==> src/rtl/ps2_scancode_decoder_pkg.sv <==
// Shared constants for the PS/2 set-2 scan code decoder: prefix bytes,
// FSM encodings and the 10-bit event word layout.
package ps2_scancode_decoder_pkg;
  localparam logic [7:0] B_E0 = 8'hE0;
  localparam logic [7:0] B_F0 = 8'hF0;
  localparam logic [7:0] B_E1 = 8'hE1;
  localparam logic [7:0] B_AA = 8'hAA;
  localparam logic [7:0] B_FA = 8'hFA;
  localparam logic [7:0] B_FE = 8'hFE;
  localparam logic [7:0] B_EE = 8'hEE;

  localparam logic [2:0] ST_IDLE  = 3'd0;
  localparam logic [2:0] ST_E0    = 3'd1;
  localparam logic [2:0] ST_F0    = 3'd2;
  localparam logic [2:0] ST_E0F0  = 3'd3;
  localparam logic [2:0] ST_PAUSE = 3'd4;

  // Bytes following E1 in the pause sequence that are swallowed.
  localparam logic [2:0] PAUSE_SKIP = 3'd7;

  localparam int EV_W        = 10;
  localparam int EV_CODE_LSB = 0;
  localparam int EV_REL_BIT  = 8;
  localparam int EV_EXT_BIT  = 9;

  typedef struct packed {
    logic       ext;
    logic       rel;
    logic [7:0] code;
  } ev_t;

  function automatic logic is_housekeeping(input logic [7:0] b);
    return (b == B_AA) || (b == B_FA) || (b == B_FE) || (b == B_EE) ||
           (b == 8'h00) || (b == 8'hFF);
  endfunction

  function automatic logic is_fake_shift(input logic [7:0] b);
    return (b == 8'h12) || (b == 8'h59);
  endfunction
endpackage

==> src/rtl/ps2_scancode_decoder_if.sv <==
// Byte-in / event-out bundle of the scan code decoder.
interface ps2_scancode_decoder_if;
  logic       data_valid;
  logic [7:0] data_in;
  logic       ev_valid;
  logic       ev_ready;
  logic [7:0] ev_code;
  logic       ev_release;
  logic       ev_extended;
  logic       overflow;
  logic       busy;

  modport slave (
    input  data_valid, data_in, ev_ready,
    output ev_valid, ev_code, ev_release, ev_extended, overflow, busy
  );
  modport master (
    output data_valid, data_in, ev_ready,
    input  ev_valid, ev_code, ev_release, ev_extended, overflow, busy
  );
endinterface

==> src/rtl/ps2_scancode_decoder_fifo.sv <==
// First-word-fall-through event FIFO; storage is cleared on reset so the
// head reads zero afterwards.
module ps2_event_fifo #(
  parameter int DEPTH = 4,
  parameter int W     = 10
) (
  input  logic         clk,
  input  logic         rst,
  input  logic         push,
  input  logic         pop,
  input  logic [W-1:0] wr_data,
  output logic [W-1:0] rd_data,
  output logic         full,
  output logic         empty
);
  localparam int AW = $clog2(DEPTH);

  logic [DEPTH-1:0][W-1:0] mem;
  logic [AW-1:0]           wr_ptr, rd_ptr;
  logic [AW:0]             count;
  logic                    do_push, do_pop;

  assign full    = (count == (AW+1)'(DEPTH));
  assign empty   = (count == '0);
  // A pop frees the slot in the same cycle, so a full FIFO still takes the push.
  assign do_push = push && (!full || pop);
  assign do_pop  = pop && !empty;
  assign rd_data = mem[rd_ptr];

  always_ff @(posedge clk) begin
    if (rst) begin
      mem    <= '0;
      wr_ptr <= '0;
      rd_ptr <= '0;
      count  <= '0;
    end else begin
      if (do_push) begin
        mem[wr_ptr] <= wr_data;
        wr_ptr      <= wr_ptr + 1'b1;
      end
      if (do_pop) rd_ptr <= rd_ptr + 1'b1;
      case ({do_push, do_pop})
        2'b10:   count <= count + 1'b1;
        2'b01:   count <= count - 1'b1;
        default: count <= count;
      endcase
    end
  end
endmodule

==> src/rtl/ps2_scancode_decoder.sv <==
// Collapses raw PS/2 set-2 bytes into {ext, rel, code} key events queued
// behind a valid/ready handshake.
module ps2_scancode_decoder
  import ps2_scancode_decoder_pkg::*;
#(
  parameter int DEPTH = 4
) (
  input  logic                  clk,
  input  logic                  rst,
  ps2_scancode_decoder_if.slave bus
);
  logic       dv_q;
  logic       accept;
  logic [2:0] state, state_nxt;
  logic [2:0] skip, skip_nxt;
  logic       push, pop, full, empty;
  logic       ovf;
  ev_t        word, head;
  logic [7:0] b;

  assign b      = bus.data_in;
  assign accept = bus.data_valid && !dv_q;
  assign pop    = bus.ev_ready && !empty;

  always_comb begin
    state_nxt = state;
    skip_nxt  = skip;
    push      = 1'b0;
    word      = '0;
    if (accept) begin
      case (state)
        ST_IDLE: begin
          if (b == B_E0) state_nxt = ST_E0;
          else if (b == B_F0) state_nxt = ST_F0;
          else if (b == B_E1) begin
            state_nxt = ST_PAUSE;
            skip_nxt  = PAUSE_SKIP;
          end else if (!is_housekeeping(b)) begin
            push = 1'b1;
            word = '{ext: 1'b0, rel: 1'b0, code: b};
          end
        end
        ST_F0: begin
          push      = 1'b1;
          word      = '{ext: 1'b0, rel: 1'b1, code: b};
          state_nxt = ST_IDLE;
        end
        ST_E0: begin
          if (b == B_F0) state_nxt = ST_E0F0;
          else begin
            state_nxt = ST_IDLE;
            if (!is_fake_shift(b)) begin
              push = 1'b1;
              word = '{ext: 1'b1, rel: 1'b0, code: b};
            end
          end
        end
        ST_E0F0: begin
          state_nxt = ST_IDLE;
          if (!is_fake_shift(b)) begin
            push = 1'b1;
            word = '{ext: 1'b1, rel: 1'b1, code: b};
          end
        end
        ST_PAUSE: begin
          skip_nxt = skip - 1'b1;
          // The whole pause sequence is reported as a single E1 make.
          if (skip <= 3'd1) begin
            state_nxt = ST_IDLE;
            push      = 1'b1;
            word      = '{ext: 1'b1, rel: 1'b0, code: B_E1};
          end
        end
        default: state_nxt = ST_IDLE;
      endcase
    end
  end

  always_ff @(posedge clk) begin
    if (rst) begin
      dv_q  <= 1'b0;
      state <= ST_IDLE;
      skip  <= '0;
      ovf   <= 1'b0;
    end else begin
      dv_q  <= bus.data_valid;
      state <= state_nxt;
      skip  <= skip_nxt;
      if (push && full && !pop) ovf <= 1'b1;
    end
  end

  ps2_event_fifo #(.DEPTH(DEPTH), .W(EV_W)) u_fifo (
    .clk     (clk),
    .rst     (rst),
    .push    (push),
    .pop     (pop),
    .wr_data (word),
    .rd_data (head),
    .full    (full),
    .empty   (empty)
  );

  assign bus.ev_valid    = !empty;
  assign bus.ev_code     = head.code;
  assign bus.ev_release  = head.rel;
  assign bus.ev_extended = head.ext;
  assign bus.overflow    = ovf;
  assign bus.busy        = (state != ST_IDLE);
endmodule

==> src/flat_wrapper.sv <==
// flat-port wrapper written by rule: the top's interface ports become plain ports
module ps2_scancode_decoder_flat import ps2_scancode_decoder_pkg::*;
#(
  parameter int DEPTH = 4
)
  (clk, rst, bus_data_valid, bus_data_in, bus_ev_ready, bus_ev_valid, bus_ev_code, bus_ev_release, bus_ev_extended, bus_overflow, bus_busy);
  ps2_scancode_decoder_if bus_i ();
  input  logic clk;
  input  logic rst;
  input wire logic [$bits(bus_i.data_valid)-1:0] bus_data_valid;
  input wire logic [$bits(bus_i.data_in)-1:0] bus_data_in;
  input wire logic [$bits(bus_i.ev_ready)-1:0] bus_ev_ready;
  output wire logic [$bits(bus_i.ev_valid)-1:0] bus_ev_valid;
  output wire logic [$bits(bus_i.ev_code)-1:0] bus_ev_code;
  output wire logic [$bits(bus_i.ev_release)-1:0] bus_ev_release;
  output wire logic [$bits(bus_i.ev_extended)-1:0] bus_ev_extended;
  output wire logic [$bits(bus_i.overflow)-1:0] bus_overflow;
  output wire logic [$bits(bus_i.busy)-1:0] bus_busy;
  assign bus_i.data_valid = bus_data_valid;
  assign bus_i.data_in = bus_data_in;
  assign bus_i.ev_ready = bus_ev_ready;
  assign bus_ev_valid = bus_i.ev_valid;
  assign bus_ev_code = bus_i.ev_code;
  assign bus_ev_release = bus_i.ev_release;
  assign bus_ev_extended = bus_i.ev_extended;
  assign bus_overflow = bus_i.overflow;
  assign bus_busy = bus_i.busy;
  ps2_scancode_decoder #(.DEPTH(DEPTH)) u_core (.clk(clk), .rst(rst), .bus(bus_i));
endmodule
==> config.mk <==
export PLATFORM = ihp-sg13g2
export DESIGN_NAME = ps2_scancode_decoder_flat
export DESIGN_NICKNAME = d
export VERILOG_FILES = /design/src/rtl/ps2_scancode_decoder_pkg.sv /design/src/rtl/ps2_scancode_decoder_if.sv /design/src/rtl/ps2_scancode_decoder_fifo.sv /design/src/rtl/ps2_scancode_decoder.sv /design/src/flat_wrapper.sv
export SDC_FILE = /design/constraint.sdc
export NUM_CORES = 1
export LEC_CHECK = 0
export BUFFER_PORTS_ARGS = -buffer_cell sg13g2_buf_4
export CAP_MARGIN = 20
export CORE_MARGIN = 18
export CORE_UTILIZATION = 40
export DETAILED_ROUTE_END_ITERATION = 8
export SLEW_MARGIN = 30
export SYNTH_ARGS = -nofsm -noshare
export SYNTH_HDL_FRONTEND = slang
export SYNTH_SLANG_ARGS = --single-unit
==> constraint.sdc <==
create_clock -name clk -period 2.3 [get_ports clk]
set_clock_uncertainty 0.2 [all_clocks]
set_input_delay 0.23 -clock clk [delete_from_list [all_inputs] [get_ports clk]]
set_output_delay 0.23 -clock clk [all_outputs]
set_load 0.03 [all_outputs]
---- Word-level counts from Yosys, hierarchy flattened ----
Index checks and enable logic that the tools add are counted.
operators by class
  $add $sub $neg .......................... 5
  $lt $le $gt $ge ......................... 4
  equality and inequality tests ........... 22
  multiplexer cells ....................... 35
  reduce and logical (&&, ||, !) cells .... 26
operator list
  kind                                                                    count
  10-bit 2-to-1 mux                                                       10
  8-bit equality test (second input constant)                             8
  10-bit one-hot mux with 5 select lines                                  1
  40-bit bitwise mux                                                      1
  3-bit 2-to-1 mux                                                        7
  10-bit binary-select mux with 2-bit select                              1
  10-bit demux with 2-bit select                                          1
  3-bit one-hot mux with 2 select lines                                   2
  3-bit one-hot mux with 3 select lines                                   1
  8-bit by 5-bit equality test with 1-bit output (second input constant)  1
  8-bit by 7-bit equality test with 1-bit output (second input constant)  1
  8-bit logical NOT                                                       1
  1-bit 2-to-1 mux                                                        8
  8-bit 2-to-1 mux                                                        1
  1-bit logical AND                                                       7
  1-bit logical OR                                                        7
  3-bit by 2-bit equality test with 1-bit output (second input constant)  2
  3-bit equality test (second input constant)                             2
  3-bit logical NOT                                                       2
  2-bit by 3-bit < comparator with 1-bit output (second input constant)   2
  3-bit by 1-bit subtractor with 3-bit output (second input constant)     2
  1-bit one-hot mux with 5 select lines                                   1
  5-bit AND reduction                                                     1
  2-bit by 1-bit adder with 2-bit output (second input constant)          2
  14 further kinds                                                        20
storage, ports and cells
  bits in registers ....................... 55
  input bits .............................. 12
  output and inout port bits .............. 13
  word-level logic and storage cells ...... 103

---- Longest topological paths before layout ----
Gate-level depths: netlist of the first run.
  word-level depth ........................ 15
  mapped depth ............................ 10
  mapped depth without buffers ............ 7

---- By module ----
From an unflattened synthesis of the first run, not the netlist that was laid out.
second synthesis, totals
  cell total of the unflattened synthesis .. 370
  area total of the unflattened synthesis .. 5985.7 um2
modules (own cells, without submodules)
  module                instances  cells an instance  area an instance (um2)  seq. area each (um2)
  ps2_event_fifo        1          242                4494.3                  2302.5
  ps2_scancode_decoder  1          128                1491.4                  391.9

---- Worst setup path after synthesis of the first run ----
Ideal clock, no wire load.
  kind .................................... in2reg
  from .................................... in bus_data_in[4]
  to ...................................... reg u_core.u_fifo.mem[25] (netlist bit)
  library setup time ...................... 122 ps
  data arrival time ....................... 1329 ps
  required time ........................... 1978 ps
  path slack .............................. 649 ps
  stages .................................. 10
  path buffers ............................ 3
  cells stage by stage .................... buf_8 -> nor2b_1 -> nand4_1 -> a221oi_1 -> a21o_2 -> a21oi_2 -> buf_8 -> nand4_1 -> buf_8 -> mux2_1
on the way
  longest elaborated chain between the ends .. 13
  elaborated cells between the ends (all ways) .. 36
  classes of those cells .................. eq/ne: 10; mux: 18; reduce/logical: 8
ends and longest elaborated chain
  what                                                                                             line                                                              text
  from (decl)                                                                                      flat_wrapper.sv:11                                                input wire logic [$bits(bus_i.data_in)-1:0] bus_data_in;
  8-bit equality test                                                                              ps2_scancode_decoder_pkg.sv:33                                    return (b == B_AA) || (b == B_FA) || (b == B_FE) || (b == B_EE) ||
  1-bit logical OR (4 in a row)                                                                    ps2_scancode_decoder_pkg.sv:33
  1-bit logical OR                                                                                 ps2_scancode_decoder_pkg.sv:34                                    (b == 8'h00) || (b == 8'hFF);
  8-bit 2-to-1 mux or 1-bit 2-to-1 mux (tied branches)                                             ps2_scancode_decoder.sv:38                                        end else if (!is_housekeeping(b)) begin
  10-bit 2-to-1 mux or 1-bit 2-to-1 mux (tied branches)                                            ps2_scancode_decoder.sv:35                                        else if (b == B_E1) begin
  10-bit 2-to-1 mux or 1-bit 2-to-1 mux (tied branches)                                            ps2_scancode_decoder.sv:34                                        else if (b == B_F0) state_nxt = ST_F0;
  10-bit 2-to-1 mux or 1-bit 2-to-1 mux (tied branches)                                            ps2_scancode_decoder.sv:33                                        if (b == B_E0) state_nxt = ST_E0;
  10-bit one-hot mux with 5 select lines or 1-bit one-hot mux with 5 select lines (tied branches)  ps2_scancode_decoder.sv:31                                        case (state)
  10-bit 2-to-1 mux or 1-bit 2-to-1 mux (tied branches)                                            ps2_scancode_decoder.sv:30                                        if (accept) begin
  40-bit bitwise mux or 1-bit logical AND (tied branches)                                          ps2_scancode_decoder_fifo.sv:38, ps2_scancode_decoder_fifo.sv:26
  to (signal, indexed assignment)                                                                  ps2_scancode_decoder_fifo.sv:38                                   mem[wr_ptr] <= wr_data;
  to (decl)                                                                                        ps2_scancode_decoder_fifo.sv:18                                   logic [DEPTH-1:0][W-1:0] mem;
Parallel ways exist; a longest one is shown, timed or not.
A chain may end at the register's enable or synchronous reset.

---- Final worst setup path of the first run ----
  from .................................... reg u_core.state[1]
  to ...................................... reg u_core.u_fifo.mem[30] (netlist bit)
on the way
  longest elaborated chain between the ends .. 4
  elaborated cells between the ends (all ways) .. 11
  classes of those cells .................. eq/ne: 4; mux: 5; reduce/logical: 2
ends and longest elaborated chain
  what                                                                                             line                                                              text
  from (decl)                                                                                      ps2_scancode_decoder.sv:14                                        logic [2:0] state, state_nxt;
  from (signal assigned)                                                                           ps2_scancode_decoder.sv:87                                        state <= state_nxt;
  3-bit equality test, or another cell as far along                                                ps2_scancode_decoder.sv:31
  10-bit one-hot mux with 5 select lines or 1-bit one-hot mux with 5 select lines (tied branches)  ps2_scancode_decoder.sv:31
  10-bit 2-to-1 mux or 1-bit 2-to-1 mux (tied branches)                                            ps2_scancode_decoder.sv:30
  40-bit bitwise mux or 1-bit logical AND (tied branches)                                          ps2_scancode_decoder_fifo.sv:38, ps2_scancode_decoder_fifo.sv:26
Parallel ways exist; a longest one is shown, timed or not.

==> metrics, run 1 <==
status=complete, no violations; leak pwr=0.490 uW; CTS max path bufs=2; I/O pin count=25; Worst-Skew Late Latency=0.24 ns; Post-DP Area=between 6000 and 7000 um2; P_sw=between 300 and 400 uW; Well Taps=0; core footprint=~14000 um2; Mapped Cells=about 330; headroom to the max-slew limit=78.2%; antenna violations before repair=0; Remaining DRCs=0; Layout area overhead=15.3%; Setup crit end kind=register; Worst R2R End=u_core.u_fifo.mem[30]; Hold Vio Cnt, Final=0; Worst Setup Path Type=reg -> reg; worst hold stages=4; sequential area share after synthesis=a little under half; Reg2Reg Depth=8; WL Metal4=between 100 and 150 um; Worst Hold Margin=0.0483 ns; final period utilization=89.1%; Setup Buffers After CTS=0; routed wl Metal3=4360 um; routed length per instance=between 20 and 25 um; Total GRT Usage=5.81%; die width=~160 um; first-pass GRT wire length=roughly 16000 um; CTS tree=done; max_cap viols=0; Clock Sinks=55; port bufs=24; unrepaired setup endpoints after global routing=false; Power Dens Cells=274 nW/um2; Die Height=~160 um; final instance area=roughly 7000 um2; CP startpoint kind=register; Final setup viols=0; CP required=approximately 2.2 ns; Mean Syn Cell Area=about 18 um2; vias per std cell=5.66; number of global-route vias before repair=~2700; antenna cells=0; antenna-violating nets left=0; Sw Share=about 17%; max-fanout violation count=0; CP arrival=a little under 2 ns; Initial DRC Count=151; FF+latch count, synth=55; clock share of power=18.8%; Hold Path Origin=bus_data_in[4]; Worst-Margin Slew=0.547 ns; TritonCTS buffer count=9; synthesized area=between 5000 and 6000 um2; detailed placement HPWL=between 7000 and 8000 um; Warnings, synthesis=1; routed wire length=around 10000 um; Max Slew Vio Count=0; critical path fanouts, max=8; Max Clk Rate=between 400 and 500 MHz; Fin Setup TNS=0 ns; DIE AREA=roughly 25000 um2; Tmin final=between 2 and 2.5 ns; post-synth cell types=35; via count=approximately 2500; reg2reg setup slack=~0.25 ns; htree depth=3; starting density of the core=around two fifths; # rows=31; peak supply drop=roughly 2300 uV; largest net degree at the start of global routing=9; remaining global-route overflow=0; Seq pwr share=a little under three quarters; Int Pwr=around 1600 uW; commonest cells after routing, fill and taps aside=dfrbpq_1 (55), tiehi (55), nor2b_1 (53); GP Congestion=between 0.4 and 0.5; worst hold path type=in -> reg; ratio of cells with drive above 1 in the final layout=about a tenth; Nets=roughly 450; Clock Pin Slew Worst Setup and Hold Paths=0.06 ns; RR Startpoint=u_core.state[1]; Hold EP=u_core.state[0]; wl on Metal2=around 5600 um; Detailed Routing Iterations Pass 1=4; clk root buf=buf_4; logic gate share of total power=around a tenth
==> cell usage after synthesis, drive strengths merged <==
| cell | number | share of area, % |
|---|---|---|
| nand2b | 7 | 1.1 |
| tiehi | 1 | 0.12 |
| nand3 | 5 | 0.76 |
| nand3b | 4 | 0.86 |
| nor3 | 7 | 1.1 |
| and2 | 9 | 1.4 |
| and4 | 2 | 0.49 |
| or4 | 1 | 0.24 |
| o21ai | 18 | 2.8 |
| a22oi | 2 | 0.37 |
| nand4 | 7 | 1.3 |
| and3 | 4 | 0.86 |
| dfrbpq | 55 | 45 |
| a21oi | 17 | 2.8 |
| or3 | 2 | 0.43 |
| nor2b | 53 | 8.1 |
| a21o | 3 | 0.67 |
| nand2 | 16 | 2.0 |
| inv | 14 | 1.3 |
| mux4 | 10 | 6.4 |
| or2 | 8 | 1.3 |
| buf | 18 | 3.8 |
| a221oi | 2 | 0.49 |
| nor2 | 23 | 2.9 |
| nor4 | 4 | 0.73 |
| mux2 | 39 | 12 |
| xor2 | 2 | 0.49 |
==> state kept, by name (all words and copies together), names as in the netlist <==
name                  flops
u_core.bus.overflow       1
u_core.dv_q               1
u_core.skip               3
u_core.state              3
u_core.u_fifo.count       3
u_core.u_fifo.mem        40
u_core.u_fifo.rd_ptr      2
u_core.u_fifo.wr_ptr      2
==> worst max path at each step <==
stage	to	cells past startpoint	startpoint
after floorplan	u_core.u_fifo.mem[25]	10	bus_data_in[4]
after global placement	u_core.u_fifo.mem[0]	9	bus_data_in[4]
after detailed placement	u_core.u_fifo.mem[30]	8	u_core.state[1]
after CTS	u_core.u_fifo.mem[9]	8	u_core.state[1]
after global routing	u_core.u_fifo.mem[30]	8	u_core.state[1]
final	u_core.u_fifo.mem[30]	8	u_core.state[1]
==> power groups by stage <==
stage                     logic (uW)  registers (uW)  clock network, uW
after floorplan                  149            1340                  0
after global placement           190            1350                  0
after detailed placement         191            1350                  0
after CTS                        194            1330                365
after global routing             211            1330                402
final                            193            1330                351
==> what timing repair did <==
action	4_1_cts	5_1_grt
resized for setup	0	0
hold buffers	2	0
endpoints found under the hold margin	4	0
==> cell type report <==
| class | count | area (um2) |
|---|---|---|
| repair buffers | 54 | 604 |
| tie cells | 55 | 399 |
| multi-input cells | 245 | 2930 |
| inverters | 14 | 76.2 |
| flip-flops and latches | 55 | 2690 |
| clock buffers | 9 | 131 |
| fillers | 848 | 7390 |
| clock inverters | 1 | 5.44 |
==> cells by family (layout without fill, tap and decap cells) <==
| family | Yosys count | in the layout | synth area share [%] |
|---|---|---|---|
| xor+xnor | 2 | 2 | 0.489 |
| simple gates | 152 | 152 | 23.5 |
| mux | 49 | 49 | 18.4 |
| flops | 55 | 55 | 45.4 |
| other cells | 1 | 55 | 0.122 |
| compound gates | 42 | 42 | 7.06 |
| buf+inv | 32 | 78 | 5.08 |
==> through the flow <==
| stage | setup slack (ns) | total power (uW) | util (%) | instances |
|---|---|---|---|---|
| 2_1_floorplan | 0.649 | 1490 | - | 387 |
| 3_3_place_gp | 0.321 | 1540 | 46.9 | 421 |
| 3_5_place_dp | 0.291 | 1540 | 46.9 | 421 |
| 4_1_cts | 0.261 | 1890 | 48.1 | 433 |
| 5_1_grt | 0.0769 | 1940 | 48.1 | 433 |
| 6_report | 0.251 | 1870 | 48.1 | 433 |
==> worst max-delay path: stages (launching register included) <==
cell	delay, ns
dfrbpq_1	0.25
or2_2	0.17
nor2_1	0.12
o21ai_1	0.11
or2_1	0.14
a21oi_2	0.10
nand4_1	0.49
buf_8	0.21
mux2_1	0.14
==> per-layer routing <==
metal   global-route usage [%]  up-vias  share of wire [%]
Metal1                       -     1351                  -
Metal2                    14.6     1070                 56
Metal3                    9.24       31                 43
Metal4                       0        0                1.1
Metal5                       0        -                  0
Note: power is estimated with default switching activity, not from simulation.
==> run 2: changes to the inputs <==
BUFFER_PORTS_ARGS = -buffer_cell sg13g2_buf_2   (was -buffer_cell sg13g2_buf_4)
PLACE_DENSITY_LB_ADDON = 0.15   (was unset)
SYNTH_HIERARCHICAL = 1   (was unset)
==> run 2 against run 1 <==
Against the previous run: flip-flop and latch count is the same; critical path depth rose by 3; via count grew 11%; count of clock-buffer cells in the layout unchanged; sequential share of layout area is 0.92 points higher; routed wire length is 6.4% higher; global-route usage is 0.35 points higher; area after synthesis grew 0.89%; core utilization decreased by 2.7 points; sequential power hardly changed; combinational power fell by 20%; critical path type is now in -> reg; critical endpoint is now u_core/u_fifo/count[1]; highest routed layer unchanged.
==> metrics, run 2 <==
status=complete, no violations; setup ws final=between 0.2 and 0.25 ns; Seq pwr share=a little under three quarters; routed wire length=10700 um; CTS tree=done; RR Startpoint=u_core/state[1]; Power Dens Cells=approximately 270 nW/um2; CP startpoint kind=primary input; CP required=~2.2 ns; unrepaired setup endpoints after global routing=false; Clock Sinks=55; cell taking the most area after synthesis=dfrbpq_1; detailed placement HPWL=8230 um; share of the synthesized area in the top cell type=a little under half; final period utilization=89.8%; Die Height=approximately 160 um; cts hold-fix bufs=1; critical-path cell list=dlygate4sd3_1 > buf_2 > nand2b_1 > or3_1 > nand2b_1 > a21o_1 > o21ai_1 > buf_1 > nor2b_1 > a221oi_1 > nor4_1; DIE AREA=roughly 25000 um2; synth top area cells=dfrbpq_1 (45%), nand2_1 (8.1%), a21oi_1 (6.7%); CP arrival=roughly 2.0 ns; Max Clk Rate=slightly below 500 MHz; logic gate share of total power=about 8.5%; CP most frequent cell=nand2b_1; Hold Vio Cnt, Final=0; Fin Setup TNS=0 ns; Worst Setup Path Type=in -> reg; Worst R2R End=u_core/u_fifo/count[1]; clk root buf=buf_4; post-synth cell types=38; Clock Pin Slew Worst Setup and Hold Paths=0.06 ns; starting density of the core=40.6%; commonest cells after routing, fill and taps aside=nand2_1 (67), dfrbpq_1 (55), tiehi (55); antenna violations before repair=0; Sw Share=about 17%; Setup crit end=u_core/u_fifo/count[1]; Max Slew Vio Count=0; Warnings, synthesis=5; antenna cells=0; Synth top cells by count=nand2_1 (67), dfrbpq_1 (55), a21oi_1 (44); ratio of cells with drive above 1 in the final layout=approximately 11%; TritonCTS buffer count=9; top_reg_cell synth=dfrbpq_1; Remaining DRCs=0; FF+latch count, synth=55; first-pass GRT wire length=about 18000 um; Resize count post-CTS=0; Nets=between 400 and 500; vias per std cell=between 5 and 6; Worst-Skew Late Latency=0.23 ns; I/O pin count=25; routed length per instance=approximately 23 um; sequential area share after synthesis=between 40% and 50%; port bufs=24; max FFs per register=40; Setup crit end kind=register; CTS max path bufs=2; reg2reg setup slack=~0.30 ns; max_cap viols=0; Final setup viols=0; htree depth=3; worst hold path type=in -> reg; Total GRT Usage=roughly 6%; Layout area overhead=11.7%; peak supply drop=around 3000 uV; Reg2Reg Depth=9; GP Congestion=about 0.50; P_sw=308 uW; max-fanout violation count=0; Mapped Cells=370; number of global-route vias before repair=2745; synthesized area=5990 um2; antenna-violating nets left=0; Mean Syn Cell Area=about 16 um2; Detailed Routing Iterations Pass 1=4; die width=approximately 160 um; crit path launch=bus_data_valid; Well Taps=0; dpl ws=0.205 ns; remaining global-route overflow=0; slowest CP cell=dlygate4sd3_1; Tmin final=between 2 and 2.5 ns; Initial DRC Count=about 150; critical path fanouts, max=6; Setup Buffers After CTS=0; core footprint=roughly 15000 um2; Int Pwr=around 1500 uW; most common cell after layout, fill and taps aside=nand2_1; most frequent cell after synthesis=nand2_1; via count=roughly 2700; largest register by flop count=u_core/u_fifo/mem; # rows=32; Worst-Margin Slew=around 0.32 ns; clock share of power=between 10% and 20%; headroom to the max-slew limit=roughly 87%; largest net degree at the start of global routing=9; leak pwr=0.521 uW; max incr delay on CP=approximately 0.34 ns
==> run 2: cell types whose count changed after synthesis, sizes merged, moves of 3 or more <==
| cell | before | now |
|---|---|---|
| nand2 | 16 | 67 |
| a21oi | 17 | 47 |
| mux2 | 39 | 10 |
| nor2b | 53 | 32 |
| a21o | 3 | 9 |
| and2 | 9 | 4 |
| nand2b | 7 | 12 |
| nand3 | 5 | 10 |
| or2 | 8 | 3 |
| nand4 | 7 | 3 |
| nor3 | 7 | 11 |
| buf | 18 | 21 |
| xnor2 | 0 | 3 |
==> run 2: logic make-up after synthesis <==
kind of cell,after synthesis,share of synthesized area (%)
xor+xnor,4,0.970
mux,20,9.40
compound gates,75,12.3
buf+inv,33,5.91
simple gates,181,26.2
flops,55,45.0
other cells,2,0.242
==> run 2: power groups by stage <==
stage	combinational, uW	clock, uW	sequential (uW)
floorplan	125	0	1330
global placement	153	0	1330
detailed placement	154	0	1330
CTS	155	371	1310
global route	173	399	1310
finish	155	356	1310
==> run 2: how the worst min path moves through the flow <==
stage	start	end	slack, ns	cells past startpoint
after floorplan	u_core/skip[0]	u_core/skip[0]	0.07	2
after global placement	u_core/skip[0]	u_core/skip[0]	0.08	2
after detailed placement	u_core/skip[2]	u_core/skip[2]	0.09	2
after CTS	bus_data_in[4]	u_core/state[0]	0.07	3
after global routing	bus_data_in[4]	u_core/state[0]	0.09	3
final	bus_data_in[4]	u_core/state[0]	0.09	3
==> run 2: final cells by class <==
cell class / count / area, um2
tie: 55 / 399
multi-input combinational: 280 / 2920
fill: 916 / 8060
inverter: 12 / 65.3
clock inverter: 1 / 5.44
timing repair buffer: 55 / 466
clock buffer: 9 / 131
sequential: 55 / 2690
==> run 2: per-layer routing <==
layer,up-vias,GRT usage [%],routed length (um)
Metal5,-,0,0
Metal4,0,0,182
Metal3,40,10.1,4860
Metal2,1217,15.1,5660
Metal1,1454,-,-
==> run 2: per-stage QoR <==
step	hold WS (ns)	total power [uW]	std cells	util (%)	instance area, um2
2_1_floorplan	0.0733	1460	423	-	6370
3_3_place_gp	0.0822	1490	456	44.3	6530
3_5_place_dp	0.0924	1490	456	44.3	6530
4_1_cts	0.0730	1840	467	45.3	6680
5_1_grt	0.0872	1880	467	45.3	6680
6_report	0.0877	1820	467	45.3	6680
==> run 2: critical path: cells and delay by family <==
family / cells / cell delay [ns]
buf+inv: 3 / 0.60
compound gates: 3 / 0.38
simple gates: 5 / 0.74
==> run 3: changes to the inputs <==
MAX_ROUTING_LAYER = Metal4   (was unset)
==> run 3 against run 2 <==
Against the previous run: final area did not move; die area is the same; global-route usage increased by 2.4 points; non-clock buffer count unchanged; largest cell class unchanged.
==> metrics, run 3 (synthesized netlist as in run 2, its figures left out) <==
number of global-route vias before repair=2765; routed length per instance=around 23 um; CP arrival=1.96 ns; critical path fanouts, max=6; Tmin final=around 2.1 ns; peak supply drop=between 3000 and 4000 uV; max_cap viols=0; Hold Vio Cnt, Final=0; Worst Setup Path Type=in -> reg; worst path bufs/invs=3; antenna violations before repair=0; clk root buf=buf_4; final core utilization=45.3%; largest register by flop count=u_core/u_fifo/mem; Clock Sinks=55; max-fanout violation count=0; Max Slew Vio Count=0; antenna-violating nets left=0; Setup Buffers After CTS=0; Nets=between 400 and 500; GP Congestion=just over 0.6; Layout area overhead=11.7%; Int Pwr=between 1500 and 2000 uW; routed wire length=10700 um; unrepaired setup endpoints after global routing=false; headroom to the max-slew limit=approximately 87%; port bufs=24; first-pass GRT wire length=17600 um; Well Taps=0; remaining global-route overflow=0; Final setup viols=0; CTS tree=done; CP most frequent cell=nand2b_1; via count=2682; clock share of power=between 10% and 20%; Seq pwr share=a little under three quarters; htree depth=3; I/O pin count=25; Detailed Routing Iterations Pass 1=4; die width=about 160 um; Total GRT Usage=approximately 8.6%; leak pwr=between 0.5 and 0.6 uW; Remaining DRCs=0; Die Height=approximately 160 um; CTS max path bufs=2; ratio of cells with drive above 1 in the final layout=between 10% and 20%; core footprint=between 10000 and 15000 um2; vias per std cell=5.74; detailed placement HPWL=around 8000 um; critical-path cell list=dlygate4sd3_1 > buf_2 > nand2b_1 > or3_1 > nand2b_1 > a21o_1 > o21ai_1 > buf_1 > nor2b_1 > a221oi_1 > nor4_1; commonest cells after routing, fill and taps aside=nand2_1 (67), dfrbpq_1 (55), tiehi (55); antenna cells=0; Sw Share=around 17%; Worst-Skew Late Latency=between 0.2 and 0.25 ns; kind of cell adding the most delay to the critical path=simple AND/OR/NAND/NOR gates; final period utilization=between 80% and 90%; Power Dens Cells=roughly 270 nW/um2; Worst-Margin Slew=0.321 ns; TritonCTS buffer count=9; DIE AREA=between 20000 and 30000 um2; Max Clk Rate=approximately 480 MHz; logic gate share of total power=around 8.5%; P_sw=between 300 and 400 uW; Clock Pin Slew Worst Setup and Hold Paths=about 0.06 ns; Initial DRC Count=about 140; Fin Setup TNS=0 ns; # rows=32; worst hold path type=in -> reg; max incr delay on CP=~0.34 ns; Setup crit end kind=register; CP startpoint kind=primary input; CP required=2.20 ns; max FFs per register=40; largest net degree at the start of global routing=9; slowest CP cell=dlygate4sd3_1; status=complete, no violations; starting density of the core=between 40% and 50%; most common cell after layout, fill and taps aside=nand2_1
-- run 3: cell counts in the layout (fill, tap and decap cells not counted) --
No cell type changed its count.
-- run 3: power by group through the flow --
stage	clock (uW)	combinational (uW)	sequential, uW
3_5_place_dp	0	154	1330
4_1_cts	371	155	1310
6_report	355	155	1310
5_1_grt	399	173	1310
2_1_floorplan	0	125	1330
3_3_place_gp	0	153	1330
-- run 3: final timing paths --
kind	slack, ns	to	startpoint	depth (start not counted)
worst max-delay path	0.24	u_core/u_fifo/count[1]	bus_data_valid	11
worst min-delay path	0.09	u_core/state[0]	bus_data_in[4]	3
worst max register to register	0.30	u_core/u_fifo/count[1]	u_core/state[1]	9
worst min register to register	0.10	u_core/u_fifo/mem[19]	u_core/u_fifo/mem[19]	2
-- run 3: timing repair --
item / in CTS / in global routing
resized for setup: 0 / 0
endpoints found under the hold margin: 1 / 0
hold buffers: 1 / 0
-- run 3: area by class of cell --
cell class,instances,area [um2]
Clock buffer,9,131
Timing Repair Buffer,55,466
Clock inverter,1,5.44
Tie cell,55,399
Multi-Input combinational cell,280,2920
Fill cell,916,8060
Inverter,12,65.3
Sequential cell,55,2690
-- run 3: worst reg2reg max path, stage delays in order, from the launching register on --
cell and delay (ns):
dfrbpq_1 0.22, or2_1 0.19, or3_1 0.20, nand2b_1 0.10, a21o_1 0.14, o21ai_1 0.11
buf_1 0.20, nor2b_1 0.23, a221oi_1 0.13, nor4_1 0.14
-- run 3: per-stage QoR --
stage | hold WS [ns] | cell area (um2) | total power, uW | setup slack, ns | cells
after floorplan | 0.0733 | 6370 | 1460 | 0.517 | 423
final | 0.0894 | 6680 | 1820 | 0.237 | 467
after detailed placement | 0.0924 | 6530 | 1490 | 0.205 | 456
after CTS | 0.0730 | 6680 | 1840 | 0.247 | 467
after global placement | 0.0822 | 6530 | 1490 | 0.224 | 456
after global routing | 0.0905 | 6680 | 1880 | 0.0976 | 467
-- run 3: layer usage --
| metal | track usage (%) | vias to the layer above | wire length [um] |
|---|---|---|---|
| Metal2 | 15.2 | 1201 | 5700 |
| Metal4 | 0 | 0 | 136 |
| Metal5 | - | - | 0 |
| Metal1 | - | 1453 | - |
| Metal3 | 10.0 | 28 | 4860 |
